<file path="config.mk">
export PLATFORM = ihp-sg13g2
export DESIGN_NAME = muldiv_unit
export DESIGN_NICKNAME = d
export VERILOG_FILES = /design/src/rtl/muldiv_pkg.sv /design/src/rtl/muldiv_step.sv /design/src/rtl/muldiv_unit.sv
export SDC_FILE = /design/constraint.sdc
export NUM_CORES = 1
export LEC_CHECK = 0
export ABC_CLOCK_PERIOD_IN_PS = 8020
export BUFFER_PORTS_ARGS = -buffer_cell sg13g2_buf_2
export CORE_ASPECT_RATIO = 1.75
export CORE_MARGIN = 18
export CORE_UTILIZATION = 45
export DETAILED_ROUTE_END_ITERATION = 8
export GPL_ROUTABILITY_DRIVEN = 0
export GPL_TIMING_DRIVEN = 0
export HOLD_SLACK_MARGIN = 0.08
export PLACE_DENSITY_LB_ADDON = 0.2
export SYNTH_ARGS = -nofsm -noshare
export SYNTH_HDL_FRONTEND = slang
export SYNTH_HIERARCHICAL = 1
export SYNTH_SLANG_ARGS = --single-unit
</file>
<file path="constraint.sdc">
create_clock -name clk -period 8.02 [get_ports clk]
set_input_delay 2.005 -clock clk [delete_from_list [all_inputs] [get_ports clk]]
set_output_delay 2.005 -clock clk [all_outputs]
set_load 0.02 [all_outputs]
</file>
<file path="src/rtl/muldiv_pkg.sv">
// Shared types and opcode helpers for the iterative RV32M multiply/divide unit.
// The optional early-out behaviour (MULDIV_EARLY_OUT_EN) lives in muldiv_unit.
package muldiv_pkg;

  typedef enum logic [2:0] {
    OP_MUL    = 3'b000,
    OP_MULH   = 3'b001,
    OP_MULHSU = 3'b010,
    OP_MULHU  = 3'b011,
    OP_DIV    = 3'b100,
    OP_DIVU   = 3'b101,
    OP_REM    = 3'b110,
    OP_REMU   = 3'b111
  } muldiv_op_e;

  typedef enum logic [1:0] {
    ST_IDLE,
    ST_CALC,
    ST_DONE
  } muldiv_state_e;

  function automatic logic is_div(muldiv_op_e op);
    return op[2];
  endfunction

  function automatic logic is_rem(muldiv_op_e op);
    return (op == OP_REM) || (op == OP_REMU);
  endfunction

  function automatic logic is_signed_div(muldiv_op_e op);
    return (op == OP_DIV) || (op == OP_REM);
  endfunction

  function automatic logic op1_signed(muldiv_op_e op);
    return (op == OP_MULH) || (op == OP_MULHSU) || (op == OP_DIV) || (op == OP_REM);
  endfunction

  function automatic logic op2_signed(muldiv_op_e op);
    return (op == OP_MULH) || (op == OP_DIV) || (op == OP_REM);
  endfunction

endpackage

</file>
<file path="src/rtl/muldiv_step.sv">
// One iteration of the shared datapath: shift-add multiply step or restoring
// divide step on a 2*DATA_WIDTH accumulator {hi, lo}.
module muldiv_step #(
  parameter int DATA_WIDTH = 32
) (
  input  logic [2*DATA_WIDTH-1:0] acc_i,
  input  logic                    is_div_i,
  input  logic [DATA_WIDTH-1:0]   operand_i,
  output logic [2*DATA_WIDTH-1:0] acc_o,
  output logic                    q_bit_o
);

  logic [DATA_WIDTH:0] sum;
  logic [DATA_WIDTH:0] partial;
  logic [DATA_WIDTH:0] diff;

  always_comb begin
    // NOTE: every output gets a default first so no path can infer a latch.
    acc_o   = '0;
    q_bit_o = 1'b0;

    // Multiply: lo holds the multiplier; the carry of hi+multiplicand shifts into the top.
    sum = {1'b0, acc_i[2*DATA_WIDTH-1:DATA_WIDTH]}
        + (acc_i[0] ? {1'b0, operand_i} : '0);

    // Divide: the partial remainder is hi with the next dividend bit appended.
    partial = acc_i[2*DATA_WIDTH-1:DATA_WIDTH-1];
    diff    = partial - {1'b0, operand_i};

    if (is_div_i) begin
      q_bit_o = ~diff[DATA_WIDTH];
      acc_o   = {(q_bit_o ? diff[DATA_WIDTH-1:0] : partial[DATA_WIDTH-1:0]),
                 acc_i[DATA_WIDTH-2:0], q_bit_o};
    end else begin
      acc_o   = {sum, acc_i[DATA_WIDTH-1:1]};
    end
  end

endmodule

</file>
<file path="src/rtl/muldiv_unit.sv">
// Iterative RV32M multiply/divide unit with valid/ready in and out, fixed
// DATA_WIDTH-cycle latency; MULDIV_EARLY_OUT_EN short-cuts div-by-zero/overflow.
module muldiv_unit
  import muldiv_pkg::*;
#(
  parameter int DATA_WIDTH = 32,
  parameter int CTRL_WIDTH = 3
) (
  input  logic                  clk,
  input  logic                  rst_n,
  input  logic                  in_valid,
  output logic                  in_ready,
  input  logic [CTRL_WIDTH-1:0] op,
  input  logic [DATA_WIDTH-1:0] op1,
  input  logic [DATA_WIDTH-1:0] op2,
  input  logic                  flush,
  output logic                  out_valid,
  input  logic                  out_ready,
  output logic [DATA_WIDTH-1:0] result,
  output logic                  zero
);

  localparam int CNT_W = $clog2(DATA_WIDTH);

  muldiv_state_e           state_q;
  logic                    out_valid_q;
  logic [DATA_WIDTH-1:0]   result_q;
  logic                    zero_q;

  muldiv_op_e              op_q;
  logic                    neg_q;
  logic                    div0_q;
  logic [CNT_W-1:0]        cnt_q;
  logic [DATA_WIDTH-1:0]   opnd_q;
  logic [2*DATA_WIDTH-1:0] acc_q;

  muldiv_op_e              op_in;
  logic                    sgn1, sgn2;
  logic [DATA_WIDTH-1:0]   mag1, mag2;
  logic                    neg_d, div0_d, accept;
  logic [2*DATA_WIDTH-1:0] step_acc, prod_fix;
  logic                    step_q;
  logic [DATA_WIDTH-1:0]   quot, rem, final_res;

  assign in_ready  = (state_q == ST_IDLE);
  assign out_valid = out_valid_q;
  assign result    = result_q;
  assign zero      = zero_q;

  always_comb begin
    op_in  = muldiv_op_e'(op[2:0]);
    sgn1   = op1_signed(op_in) && op1[DATA_WIDTH-1];
    sgn2   = op2_signed(op_in) && op2[DATA_WIDTH-1];
    mag1   = sgn1 ? -op1 : op1;
    mag2   = sgn2 ? -op2 : op2;
    // A remainder follows the dividend's sign; products and quotients use the XOR.
    neg_d  = is_rem(op_in) ? sgn1 : (sgn1 ^ sgn2);
    div0_d = is_div(op_in) && (op2 == '0);
    accept = in_valid && (state_q == ST_IDLE) && !flush;
  end

`ifdef MULDIV_EARLY_OUT_EN
  logic                  ovf_d;
  logic [DATA_WIDTH-1:0] special_res;

  always_comb begin
    ovf_d = is_signed_div(op_in) && (op1 == {1'b1, {(DATA_WIDTH-1){1'b0}}}) && (op2 == '1);
    if (div0_d) special_res = is_rem(op_in) ? op1 : '1;
    else        special_res = is_rem(op_in) ? '0  : op1;
  end
`endif

  muldiv_step #(.DATA_WIDTH(DATA_WIDTH)) u_step (
    .acc_i     (acc_q),
    .is_div_i  (is_div(op_q)),
    .operand_i (opnd_q),
    .acc_o     (step_acc),
    .q_bit_o   (step_q)
  );

  // The result is taken from the final iteration's output in the same cycle.
  always_comb begin
    prod_fix = neg_q ? -step_acc : step_acc;
    quot     = {step_acc[DATA_WIDTH-1:1], step_q};
    rem      = step_acc[2*DATA_WIDTH-1:DATA_WIDTH];
    case (op_q)
      OP_MUL:                       final_res = prod_fix[DATA_WIDTH-1:0];
      OP_MULH, OP_MULHSU, OP_MULHU: final_res = prod_fix[2*DATA_WIDTH-1:DATA_WIDTH];
      OP_DIV, OP_DIVU:              final_res = div0_q ? '1 : (neg_q ? -quot : quot);
      default:                      final_res = neg_q ? -rem : rem;
    endcase
  end

  // NOTE: datapath registers carry no reset; they are always loaded on accept before use.
  always_ff @(posedge clk) begin
    if (accept) begin
      op_q   <= op_in;
      neg_q  <= neg_d;
      div0_q <= div0_d;
      cnt_q  <= CNT_W'(DATA_WIDTH-1);
      opnd_q <= is_div(op_in) ? mag2 : mag1;
      acc_q  <= {{DATA_WIDTH{1'b0}}, (is_div(op_in) ? mag1 : mag2)};
    end else if (state_q == ST_CALC) begin
      acc_q  <= step_acc;
      cnt_q  <= cnt_q - CNT_W'(1);
    end
  end

  // NOTE: sequential state uses non-blocking assignments so every flop samples pre-edge values.
  always_ff @(posedge clk) begin
    if (!rst_n) begin
      state_q     <= ST_IDLE;
      out_valid_q <= 1'b0;
      result_q    <= '0;
      zero_q      <= 1'b1;
    end else if (flush) begin
      state_q     <= ST_IDLE;
      out_valid_q <= 1'b0;
    end else begin
      case (state_q)
        ST_IDLE: if (in_valid) begin
`ifdef MULDIV_EARLY_OUT_EN
          if (div0_d || ovf_d) begin
            result_q    <= special_res;
            zero_q      <= (special_res == '0);
            out_valid_q <= 1'b1;
            state_q     <= ST_DONE;
          end else begin
            state_q     <= ST_CALC;
          end
`else
          state_q <= ST_CALC;
`endif
        end
        ST_CALC: if (cnt_q == '0) begin
          result_q    <= final_res;
          zero_q      <= (final_res == '0);
          out_valid_q <= 1'b1;
          state_q     <= ST_DONE;
        end
        ST_DONE: if (out_ready) begin
          out_valid_q <= 1'b0;
          state_q     <= ST_IDLE;
        end
        default: state_q <= ST_IDLE;
      endcase
    end
  end

endmodule

</file>
# Word level (Yosys, flattened, before mapping)
# Cells that the tools add are included.
[totals]
register_bits = 142
in_bits = 72
output_inout_bits = 35
word_cells = 86
[op_classes]
add_sub_neg = 8
eq_ne = 15
mux = 23
bitwise_logic = 4
n_reduce_logical = 25
[ops]
columns = ["operator", "n"]
rows = [
  ["32-bit 2-to-1 mux", 11],
  ["64-bit 2-to-1 mux", 2],
  ["32-bit negation", 4],
  ["32-bit case mux with 3 select lines", 1],
  ["32-bit logical NOT", 2],
  ["64-bit negation", 1],
  ["32-bit by 32-bit adder with 33-bit output", 1],
  ["33-bit by 32-bit subtractor with 33-bit output", 1],
  ["3-bit equality test (second input constant)", 5],
  ["3-bit by 2-bit equality test with 1-bit output (second input constant)", 3],
  ["3-bit AND reduction", 3],
  ["3-bit by 1-bit equality test with 1-bit output (second input constant)", 2],
  ["1-bit logical OR", 6],
  ["2-bit 2-to-1 mux", 3],
  ["2-bit case mux with 3 select lines", 1],
  ["1-bit logical AND", 5],
  ["5-bit logical NOT", 1],
  ["5-bit by 1-bit subtractor with 5-bit output (second input constant)", 1],
  ["1-bit 2-to-1 mux", 4],
  ["2-bit inequality test (second input constant)", 2],
  ["2-bit nonzero test", 2],
  ["2-bit OR reduction", 2],
  ["3-bit logical NOT", 1],
  ["1-bit inverter", 3],
  ["other kinds (8)", 8],
]

# Longest topological paths before layout
# Gate-level depths: netlist of run 1.
[depth]
ltp_word = 8
mapped_depth = 32
mapped_depth_nobuf = 24

# Hierarchy
# Netlist of run 1, hierarchy kept.
[by_module_without_submodules]
columns = ["module", "n_inst", "cells_each", "area_per_inst_um2", "seq_area_each_um2"]
rows = [
  ["muldiv_unit", 1, 1811, 23700.4, 6956.4],
  ["muldiv_step", 1, 981, 9698.6, 0.0],
]

# Worst setup path after synthesis of run 1
# OpenSTA, ideal clock, no wires.
[synth_timing]
path_type = "register -> register"
start = "reg acc_q[32]"
end = "reg zero_q, in the netlist zero"
setup_time_ps = 129
arrival_time_ps = 4105
required_time_ps = 7891
slack_ps = 3786
stages_incl_launch_ff = 32
n_path_buf = 7
period_less_slack_ps = 4234
cell_sequence = "dfrbpq_1 > buf_8 > nor2b_2 > o21ai_1 > a221oi_1 > a221oi_1 > o21ai_1 > nand4_1 > a22oi_1 > o21ai_1 > a221oi_1 > or3_1 > buf_2 > a221oi_1 > nor4_2 > buf_8 > nor2_1 > xnor2_1 > a21oi_1 > buf_2 > or4_1 > buf_2 > nor4_1 > buf_4 > nand3_1 > buf_2 > nand4_1 > and4_2 > nand4_1 > nor4_2 > nand4_1 > o21ai_1"
[synth_between]
word_cells_on_any_way = 15
cone_classes = "add/sub (5); mux (8); bitwise (1); reduce/logical (1)"
[synth_rtl]
columns = ["element", "line_no", "text"]
rows = [
  ["start, declared", "muldiv_unit.sv:35", "logic [2*DATA_WIDTH-1:0] acc_q;"],
  ["start signal, assigned", "muldiv_unit.sv:102", "acc_q <= {{DATA_WIDTH{1'b0}}, (is_div(op_in) ? mag1 : mag2)};"],
  ["start signal, assigned", "muldiv_unit.sv:104", "acc_q <= step_acc;"],
  ["33-bit by 32-bit subtractor with 33-bit output", "muldiv_step.sv:28", "diff = partial - {1'b0, operand_i};"],
  ["32-bit 2-to-1 mux", "muldiv_step.sv:32", "acc_o = {(q_bit_o ? diff[DATA_WIDTH-1:0] : partial[DATA_WIDTH-1:0]),"],
  ["64-bit 2-to-1 mux *", "muldiv_step.sv:30", "if (is_div_i) begin"],
  ["named net step_acc[38]", "muldiv_unit.sv:41", "logic [2*DATA_WIDTH-1:0] step_acc, prod_fix;"],
  ["64-bit negation / 32-bit negation (equally long branches)", "muldiv_unit.sv:83, muldiv_unit.sv:90", ""],
  ["64-bit 2-to-1 mux / 32-bit 2-to-1 mux (equally long branches)", "muldiv_unit.sv:83, muldiv_unit.sv:90", ""],
  ["32-bit case mux with 3 select lines *", "muldiv_unit.sv:86", "case (op_q)"],
  ["32-bit logical NOT *", "muldiv_unit.sv:137", "zero_q <= (final_res == '0);"],
  ["end signal, assigned", "muldiv_unit.sv:137", ""],
  ["end, declared", "muldiv_unit.sv:28", "logic zero_q;"],
]
# The timed path passes the listed nets; every way through them passes the cells marked *.
# A chain may end at the register's enable or synchronous reset.

# Final worst setup path of run 1
[layout_timing]
start = "reg acc_q[0]"
end = "reg zero_q, in the netlist zero"
[layout_between]
elab_chain_len = 8
word_cells_on_any_way = 12
cone_classes = "add/sub (4); mux (7); reduce/logical (1)"
[layout_lines]
columns = ["element", "line_no", "text"]
rows = [
  ["32-bit 2-to-1 mux *", "muldiv_step.sv:24", "+ (acc_i[0] ? {1'b0, operand_i} : '0);"],
  ["32-bit by 32-bit adder with 33-bit output *", "muldiv_step.sv:24", ""],
  ["64-bit 2-to-1 mux *", "muldiv_step.sv:30", ""],
  ["named net step_acc[31]", "muldiv_unit.sv:41", ""],
  ["32-bit negation", "muldiv_unit.sv:89", "OP_DIV, OP_DIVU: final_res = div0_q ? '1 : (neg_q ? -quot : quot);"],
  ["32-bit 2-to-1 mux (2 in a row)", "muldiv_unit.sv:89", ""],
  ["32-bit case mux with 3 select lines *", "muldiv_unit.sv:86", ""],
  ["32-bit logical NOT *", "muldiv_unit.sv:137", ""],
]
# Marks and branches as above.

==> impl_results.md, run 1 <==
* Hold wc startpoint: opnd_q[13]
* Skew-Pair Late Insertion Delay at around 310 ps
* Worst hold-check path type: flop to flop
* Worst Path Required at approximately 8000 ps
* Clock Pin Slew Worst Setup and Hold Paths at roughly 20 ps
* Wl on Metal2 at between 50000 and 60000 um
* Fin nets at 3329
* Hold Path Stages at 2
* Largest stage delay, worst path at 530 ps
* Metal4 WL at between 20000 and 30000 um
* Syn Area/Cell at 12.0 um^2
* Postcts setup bufs at 0
* IR drop worst, VDD at 3150 uV
* Worst Skew at about 27 ps
* DRC at 0
* Initial Util at 0.453
* Root buffer selected by CTS: buf_16
* Crit start category: flop
* Slew HR at 0.774
* First-pass DRT Iterations at 6
* Iteration-0 DRC Markers at 2984
* Footprint of the multi-input gates at approximately 0.023 mm^2
* First-pass GRT wire length at 172000 um
* Tapcell Cnt at 0
* Setup_tns at 0 ps
* Die width at around 240 um
* Cts bufs inserted at between 40 and 50
* Filler cell count at around 4500
* Setup WS pre-CTS at between 1500 and 2000 ps
* CTS tree: done
* Antenna cells at 0
* Max-fanout violation count at 1
* Slowest CP cell: nand4_1
* Post-cts sizing count at 0
* DR vias at about 24000
* Worst reg2reg setup slack at 1400 ps
* P&R area growth vs syn at 16.4%
* Hpwl dp at around 100000 um
* Gate Count Post-Synth at about 2800
* Total gr overflow at 0
* Setup ws final at 1400 ps
* Largest net degree at the start of global routing at 17
* Routed Antenna Nets at 0
* Total Power at ~4.8 mW
* Total of warnings raised by yosys at 4
* Cell Pwr Density at approximately 120 mW/mm^2
* DR WL Metal3 at 39600 um
* Mapped Area at about 0.033 mm^2
* Core Footprint at ~0.074 mm^2
* Final Hold Viols at 0
* Worst r2r dst: zero
* Share of layout cells above drive strength 1 at 0.0808
* Final Max Slew Viols at 0
* Final Cycle Share at 0.825
* Failing checks: max-fanout violations
* Die area at between 0.09 and 0.1 mm^2
* Synth Register Bits at ~140
* Critical path class: flop to flop
* Sequential cell area fraction in the yosys report at 0.208
* Vias in the first global route at approximately 22000
* Final wirelength at 121000 um
* Total GRT Usage at 0.163
* Worst Tran Pin Value at 567 ps
* Worst Path Buf+Inv at 18
* H-tree Lvls at 5
* Clk sinks at between 100 and 150
* Drt wl/cell at 37.1 um
* WP data arrival at 6770 ps
* Crit-path leading delay family: buffers and inverters
* CP Capture Type: flop
* Endpoints failing setup at 0
* Storage element area at 0.00696 mm^2
* Cts hold-fix bufs at 0
* Die height at between 300 and 400 um
* Reg2reg start: acc_q[0]
* Leakage at roughly 2400 nW
* Distinct cell type count after synthesis at 40
* Period minus WS final at approximately 6600 ps
* Vias/cell at 7.30
* Unrepaired setup endpoints after global routing: no
* CP Max Fanout at 8
* Hold EP: opnd_q[13]
* IO Pins at between 100 and 150
* Rows at 95
* Max frequency at roughly 0.15 GHz
* Status: complete, but fails checks
* Max_cap viols at 0
* Worst Reg2Reg Path Length in Cells at 30
* Port bufs at 89
* Clk buf depth at 3
* Cell mode on critical path: buf_1
* Initial antenna violation count at 0
## power breakdown
group | internal (mW) | switching, mW
clock | 0.890 | 0.344
combinational | 0.859 | 1.50
sequential | 1.09 | 0.0720
total | 2.84 | 1.91
## layout by cell type (no fill, tap or decap), drive strengths merged, types with 47 or more instances in the layout
cell,n
a221oi,55
a21oi,222
nor2,258
mux2,108
tiehi,142
dfrbpq,142
nor2b,47
nand2,320
a22oi,59
inv,116
nand2b,64
xnor2,164
and2,68
buf,661
nand3,83
nor3,98
nand4,69
nor4,77
o21ai,280
xor2,53
## cell usage after synthesis, drive strengths merged
cell type	number	area, um^2
inv	102	561
nand4	69	751
mux2	108	1970
and2	68	617
nor2b	47	430
xnor2	164	2380
or4	31	450
nor4	77	1000
nand3	83	753
or2	35	319
a21o	27	343
nand2	320	2320
nor2	258	1870
nand2b	64	581
tiehi	1	7.26
dfrbpq	142	6960
o21ai	280	2540
and3	30	381
nor3	98	918
or3	27	345
a22oi	59	640
a221oi	55	798
buf	339	3230
xor2	53	769
and4	12	180
nand3b	21	267
a21oi	222	2020
## cell type report
| type | instances | share of cell area |
|---|---|---|
| Multi-Input combinational cell | 2208 | 0.583 |
| Sequential cell | 142 | 0.179 |
| Buffer | 339 | 0.0831 |
| Clock buffer | 49 | 0.0572 |
| Timing Repair Buffer | 273 | 0.0551 |
| Tie cell | 142 | 0.0265 |
| Inverter | 102 | 0.0144 |
| Clock inverter | 14 | 0.00196 |
## worst max-delay path by stage
| stage | startpoint | endpoint | slack, ps | cells after the start |
|---|---|---|---|---|
| after floorplan | acc_q[32] | zero | 3790 | 31 |
| after global placement | acc_q[31] | zero | 2140 | 27 |
| after detailed placement | acc_q[0] | zero | 1560 | 33 |
| after CTS | acc_q[33] | zero | 1520 | 34 |
| after global routing | acc_q[31] | zero | 900 | 31 |
| final | acc_q[0] | zero | 1400 | 30 |
## cell families (layout without fill, tap and decap cells)
kind of cell | after synthesis | after routing | synth area share
simple gates | 1240 | 1240 | 0.335
buf+inv | 441 | 777 | 0.113
flops | 142 | 142 | 0.208
xor+xnor | 217 | 217 | 0.0943
mux | 108 | 108 | 0.0589
compound gates | 643 | 643 | 0.190
other cells | 1 | 142 | 0.000217
## per-layer routing
layer	vias to the layer above	global-route usage	part of all wire
Metal1	10500	-	-
Metal2	11000	0.410	0.45
Metal3	2169	0.187	0.33
Metal4	122	0.0865	0.22
Metal5	-	0.000218	0.0049
## worst reg2reg max path: cells and delay by family, from the launching register on
family	cells	stage delay [ps]
multiplexers	1	230
buffers and inverters	18	3760
XOR/XNOR	1	100
AO/OA/AOI/OAI	3	520
AND/OR/NAND/NOR	7	1700
flip-flops	1	190
## registers in the layout (all words and copies together) (netlist names)
signal	cells
op_q	3
cnt_q	5
div0_q	1
acc_q	64
zero	1
opnd_q	32
state_q	2
result	32
out_valid	1
neg_q	1
## through the flow
step | std cells | utilization | hold WS, ps | area, um^2
2_1_floorplan | 2933 | - | 260 | 34400
3_3_place_gp | 3022 | 0.478 | 271 | 35200
5_1_grt | 3269 | 0.527 | 301 | 38900
4_1_cts | 3269 | 0.527 | 282 | 38900
6_report | 3269 | 0.527 | 279 | 38900
3_5_place_dp | 3206 | 0.496 | 276 | 36600
No activity file was read; power rests on OpenSTA's default activity.
==> run 2, diff against run 1 <==
ABC_CLOCK_PERIOD_IN_PS = 6300   (was 8020)
clock period = 6.3 ns   (was 8.02 ns; I/O delays follow)
==> impl_results.md, run 2 (synthesis gave the netlist of run 1 again) <==
* Most common cell after layout, fill and taps aside: buf_1
* Period minus WS final at ~6000 ps
* IO Pins at between 100 and 150
* Largest stage delay, worst path at 240 ps
* Routed Antenna Nets at 0
* Tapcell Cnt at 0
* Clk buf depth at 3
* CP Max Fanout at 8
* Max-fanout violation count at 1
* Most frequent cells in the layout: 428 x buf_1, 320 x nand2_1, 280 x o21ai_1, 258 x nor2_1, 220 x a21oi_1
* Failing checks: max-fanout violations
* Worst Reg2Reg Path Length in Cells at 37
* Cell Pwr Density at ~160 mW/mm^2
* Largest Register: acc_q
* Die width at 242 um
* Iteration-0 DRC Markers at approximately 2700
* Root buffer selected by CTS: buf_16
* Total Power at about 6.1 mW
* Initial antenna violation count at 0
* DRC at 0
* Critical path class: flop to flop
* DR WL Metal3 at 39700 um
* Setup WS pre-CTS at -155 ps
* Die height at 396 um
* WP data arrival at 6140 ps
* Hpwl dp at about 100000 um
* Vias/cell at 7.33
* Fin nets at between 3000 and 4000
* Status: complete, but fails checks
* IR drop worst, VDD at 4160 uV
* Worst hold-check path type: flop to flop
* Core Footprint at about 0.074 mm^2
* Worst Path Required at ~6500 ps
* Port bufs at between 80 and 90
* Worst Tran Pin Value at 644 ps
* Max FFs per register at between 60 and 70
* Worst Skew at around 25 ps
* P&R area growth vs syn at 16.9%
* Total GRT Usage at 0.163
* Cts bufs inserted at 49
* Clock Pin Slew Worst Setup and Hold Paths at 20 ps
* CP Capture Type: flop
* Largest net degree at the start of global routing at 17
* Final Cycle Share at 0.950
* Metal4 WL at 27100 um
* Initial Util at 0.453
* Leakage at 2340 nW
* Skew-Pair Late Insertion Delay at approximately 310 ps
* Crit start category: flop
* H-tree Lvls at 5
* CTS tree: done
* Drt wl/cell at about 37 um
* Total gr overflow at 0
* Hold EP: opnd_q[13]
* Endpoints failing setup at 0
* Wl on Metal2 at 54100 um
* Rows at 95
* Worst r2r dst: zero
* Final Hold Viols at 0
* Reg2reg start: acc_q[35]
* Hold Path Stages at 2
* Final Max Slew Viols at 0
* Max frequency at roughly 0.17 GHz
* Hold wc startpoint: opnd_q[13]
* Clk sinks at approximately 140
* Antenna cells at 0
* Max_cap viols at 0
* Final wirelength at between 100000 and 150000 um
* Vias in the first global route at 21600
* Slowest CP cell: nand4_1
* DR vias at approximately 24000
* First-pass DRT Iterations at 6
* Slew HR at 0.743
* Worst reg2reg setup slack at approximately 310 ps
* Die area at 0.0959 mm^2
* First-pass GRT wire length at 172000 um
* Setup ws final at roughly 310 ps
* Share of layout cells above drive strength 1 at 0.0862
## run 2: changes by cell type in the layout (fill, tap and decap cells not counted), sizes merged
cell	previous run	this run
buf	661	675
## run 2: area by class of cell
cell class / instances / area [um^2]
Fill cell: 4507 / 34700
Timing Repair Buffer: 287 / 2290
Buffer: 339 / 3230
Multi-Input combinational cell: 2208 / 22700
Clock buffer: 49 / 2220
Sequential cell: 142 / 6960
Inverter: 102 / 561
Clock inverter: 14 / 76.2
Tie cell: 142 / 1030
## run 2: stage by stage
stage | utilization | hold WS [ps] | area (um^2) | cells | setup TNS (ps)
5_1_grt | 0.529 | 301 | 39100 | 3283 | -0.425
6_report | 0.529 | 279 | 39100 | 3283 | 0
3_3_place_gp | 0.478 | 271 | 35200 | 3022 | 0
4_1_cts | 0.527 | 282 | 38900 | 3272 | 0
2_1_floorplan | - | 260 | 34400 | 2933 | 0
3_5_place_dp | 0.496 | 276 | 36600 | 3206 | -155
## run 2: where the power goes
| group | internal, mW | switching, mW | total (mW) |
|---|---|---|---|
| Combinational | 1.12 | 1.92 | 3.04 |
| Clock | 1.13 | 0.438 | 1.57 |
| Sequential | 1.39 | 0.0916 | 1.48 |
| Total | 3.64 | 2.45 | 6.10 |
## run 2: worst max-delay path: cells and delay by family (launching register included)
family / cells / cell delay (ps)
AND/OR/NAND/NOR: 13 / 2230
buffers and inverters: 13 / 1840
AO/OA/AOI/OAI: 10 / 1460
flip-flops: 1 / 230
XOR/XNOR: 1 / 90
## run 2: how the worst max path moves through the flow
stage | startpoint | slack, ps | end | cells past startpoint
global route | acc_q[33] | -0.4 | zero | 38
finish | acc_q[35] | 310 | zero | 37
CTS | acc_q[0] | 70 | zero | 33
detailed placement | acc_q[0] | -160 | zero | 33
floorplan | acc_q[32] | 2070 | zero | 31
global placement | acc_q[31] | 420 | zero | 27
## run 2: what timing repair did
item,in CTS,in global routing
hold buffers,0,0
gates resized for setup,2,11
setup endpoints to repair,1,1
hold endpoints to repair,0,0
pin swaps,2,9
setup buffers,3,11
## run 2: metal layers
layer	track usage	part of all wire	up-vias
Metal1	-	-	10600
Metal2	0.410	0.45	11100
Metal3	0.187	0.33	2207
Metal4	0.0865	0.22	143
Metal5	0.000218	0.0049	-
==> run 3, diff against run 2 <==
CORE_UTILIZATION = 55   (was 45)
==> impl_results.md, run 3 (synthesis gave the netlist of run 1 again) <==
* Status: complete, but fails checks
* Failing checks: max-fanout violations
* Port bufs at between 80 and 90
* Largest Register: acc_q
* Post-route cell area at a little under 0.04 mm^2
* Die width at between 200 and 250 um
* First-pass DRT Iterations at 5
* Cell Pwr Density at between 150 and 200 mW/mm^2
* Wl on Metal2 at approximately 50000 um
* Total gr overflow at 0
* Rows at 86
* Period minus WS final at around 5900 ps
* Endpoints failing setup at 0
* Worst Tran Pin Value at approximately 600 ps
* Clk sinks at 142
* Cell mode on critical path: buf_1
* CP Max Fanout at 8
* IO Pins at about 110
* CP Capture Type: flop
* Leakage at around 1500 nW
* Final Hold Viols at 0
* Total GRT Usage at 0.187
* Filler cell count at roughly 3400
* Final wirelength at 116000 um
* Routed Antenna Nets at 0
* Skew-Pair Late Insertion Delay at about 310 ps
* Worst Path Required at ~6500 ps
* Max-fanout violation count at 1
* Clk buf depth at 3
* Share of layout cells above drive strength 1 at 0.0843
* Clock Pin Slew Worst Setup and Hold Paths at 20 ps
* DR WL Metal3 at 37000 um
* Metal4 WL at approximately 28000 um
* Final Max Slew Viols at 0
* IR drop worst, VDD at slightly above 3000 uV
* Hpwl dp at a little under 100000 um
* DRC at 0
* Initial Util at 0.553
* Cts bufs inserted at 49
* Max FFs per register at 64
* Antenna cells at 0
* Final Util at 0.646
* Worst hold-check path type: flop to flop
* Most frequent cells in the layout: 432 x buf_1, 320 x nand2_1, 280 x o21ai_1, 258 x nor2_1, 221 x a21oi_1
* Most common cell after layout, fill and taps aside: buf_1
* Die area at 0.0805 mm^2
* Root buffer selected by CTS: buf_16
* Tapcell Cnt at 0
* Setup ws final at 370 ps
* Setup WS pre-CTS at -69.9 ps
* Crit start category: flop
* Vias in the first global route at between 20000 and 25000
* WP data arrival at between 6000 and 7000 ps
* P&R area growth vs syn at 16.8%
* Initial antenna violation count at 0
* Placed cell area at 0.0366 mm^2
* Slew HR at 0.761
* Core Footprint at 0.0604 mm^2
* H-tree Lvls at 5
* Largest stage delay, worst path at 300 ps
* Final Cycle Share at 0.941
* DR vias at 23900
* Slowest CP cell: buf_1
* Iteration-0 DRC Markers at 3104
* Largest net degree at the start of global routing at 17
* CTS tree: done
* Critical path class: flop to flop
* Fin nets at between 3000 and 4000
* Worst Skew at ~26 ps
* Max frequency at about 0.17 GHz
* Max_cap viols at 0
* Vias/cell at roughly 7.3
* Drt wl/cell at between 30 and 40 um
* First-pass GRT wire length at 167000 um
* Cts hold-fix bufs at 0
* Total Power at 6.04 mW
* Die height at between 300 and 400 um
## run 3: critical path: cells and delay by family, from the launching register on
family / cells / cell delay, ps
DFF: 1 / 180
and+or+nand+nor: 9 / 1450
AOI/OAI and AO/OA: 3 / 350
xor gates and xnor gates: 2 / 230
buffers and inverters: 19 / 3560
## run 3: final timing paths
kind               endpoint       from  cells past startpoint  slack [ps]
setup / recovery       zero   acc_q[0]                     33         370
hold / removal    opnd_q[1]  opnd_q[1]                      2         280
setup reg to reg       zero   acc_q[0]                     33         370
hold reg to reg   opnd_q[1]  opnd_q[1]                      2         280
## run 3: through the flow
stage               instances  hold WS, ps  TNS [ps]
detailed placement       3206          279     -69.9
floorplan                2933          260         0
global route             3284          302     -50.8
CTS                      3272          284         0
global placement         3022          273         0
finish                   3284          283         0
## run 3: layout make-up
| class | instances | area (um^2) | area share |
|---|---|---|---|
| multi-input cells | 2208 | 22700 | 0.581 |
| flip-flops and latches | 142 | 6960 | 0.178 |
| plain buffers | 339 | 3230 | 0.0828 |
| repair buffers | 288 | 2270 | 0.0582 |
| clock buffers | 49 | 2220 | 0.0570 |
| tie cells | 142 | 1030 | 0.0264 |
| inverters | 102 | 561 | 0.0144 |
| clock inverters | 14 | 76.2 | 0.00195 |
## run 3: routing by layer
| metal | global-route usage | vias to the layer above | share of wire |
|---|---|---|---|
| Metal1 | - | 10600 | - |
| Metal2 | 0.471 | 10900 | 0.43 |
| Metal3 | 0.210 | 2371 | 0.32 |
| Metal4 | 0.103 | 140 | 0.25 |
| Metal5 | 0.000263 | - | 0.0046 |
## run 3: timing repair
item | CTS | global route
hold endpoints to repair | 0 | 0
setup buffers | 3 | 12
pin swaps | 1 | 6
endpoints found under the setup margin | 1 | 5
gates resized for setup | 0 | 6
## run 3: power breakdown
| part | total [mW] | switching, mW | internal, mW |
|---|---|---|---|
| Clock | 1.55 | 0.422 | 1.13 |
| Combinational | 3.01 | 1.89 | 1.12 |
| Sequential | 1.48 | 0.0878 | 1.39 |
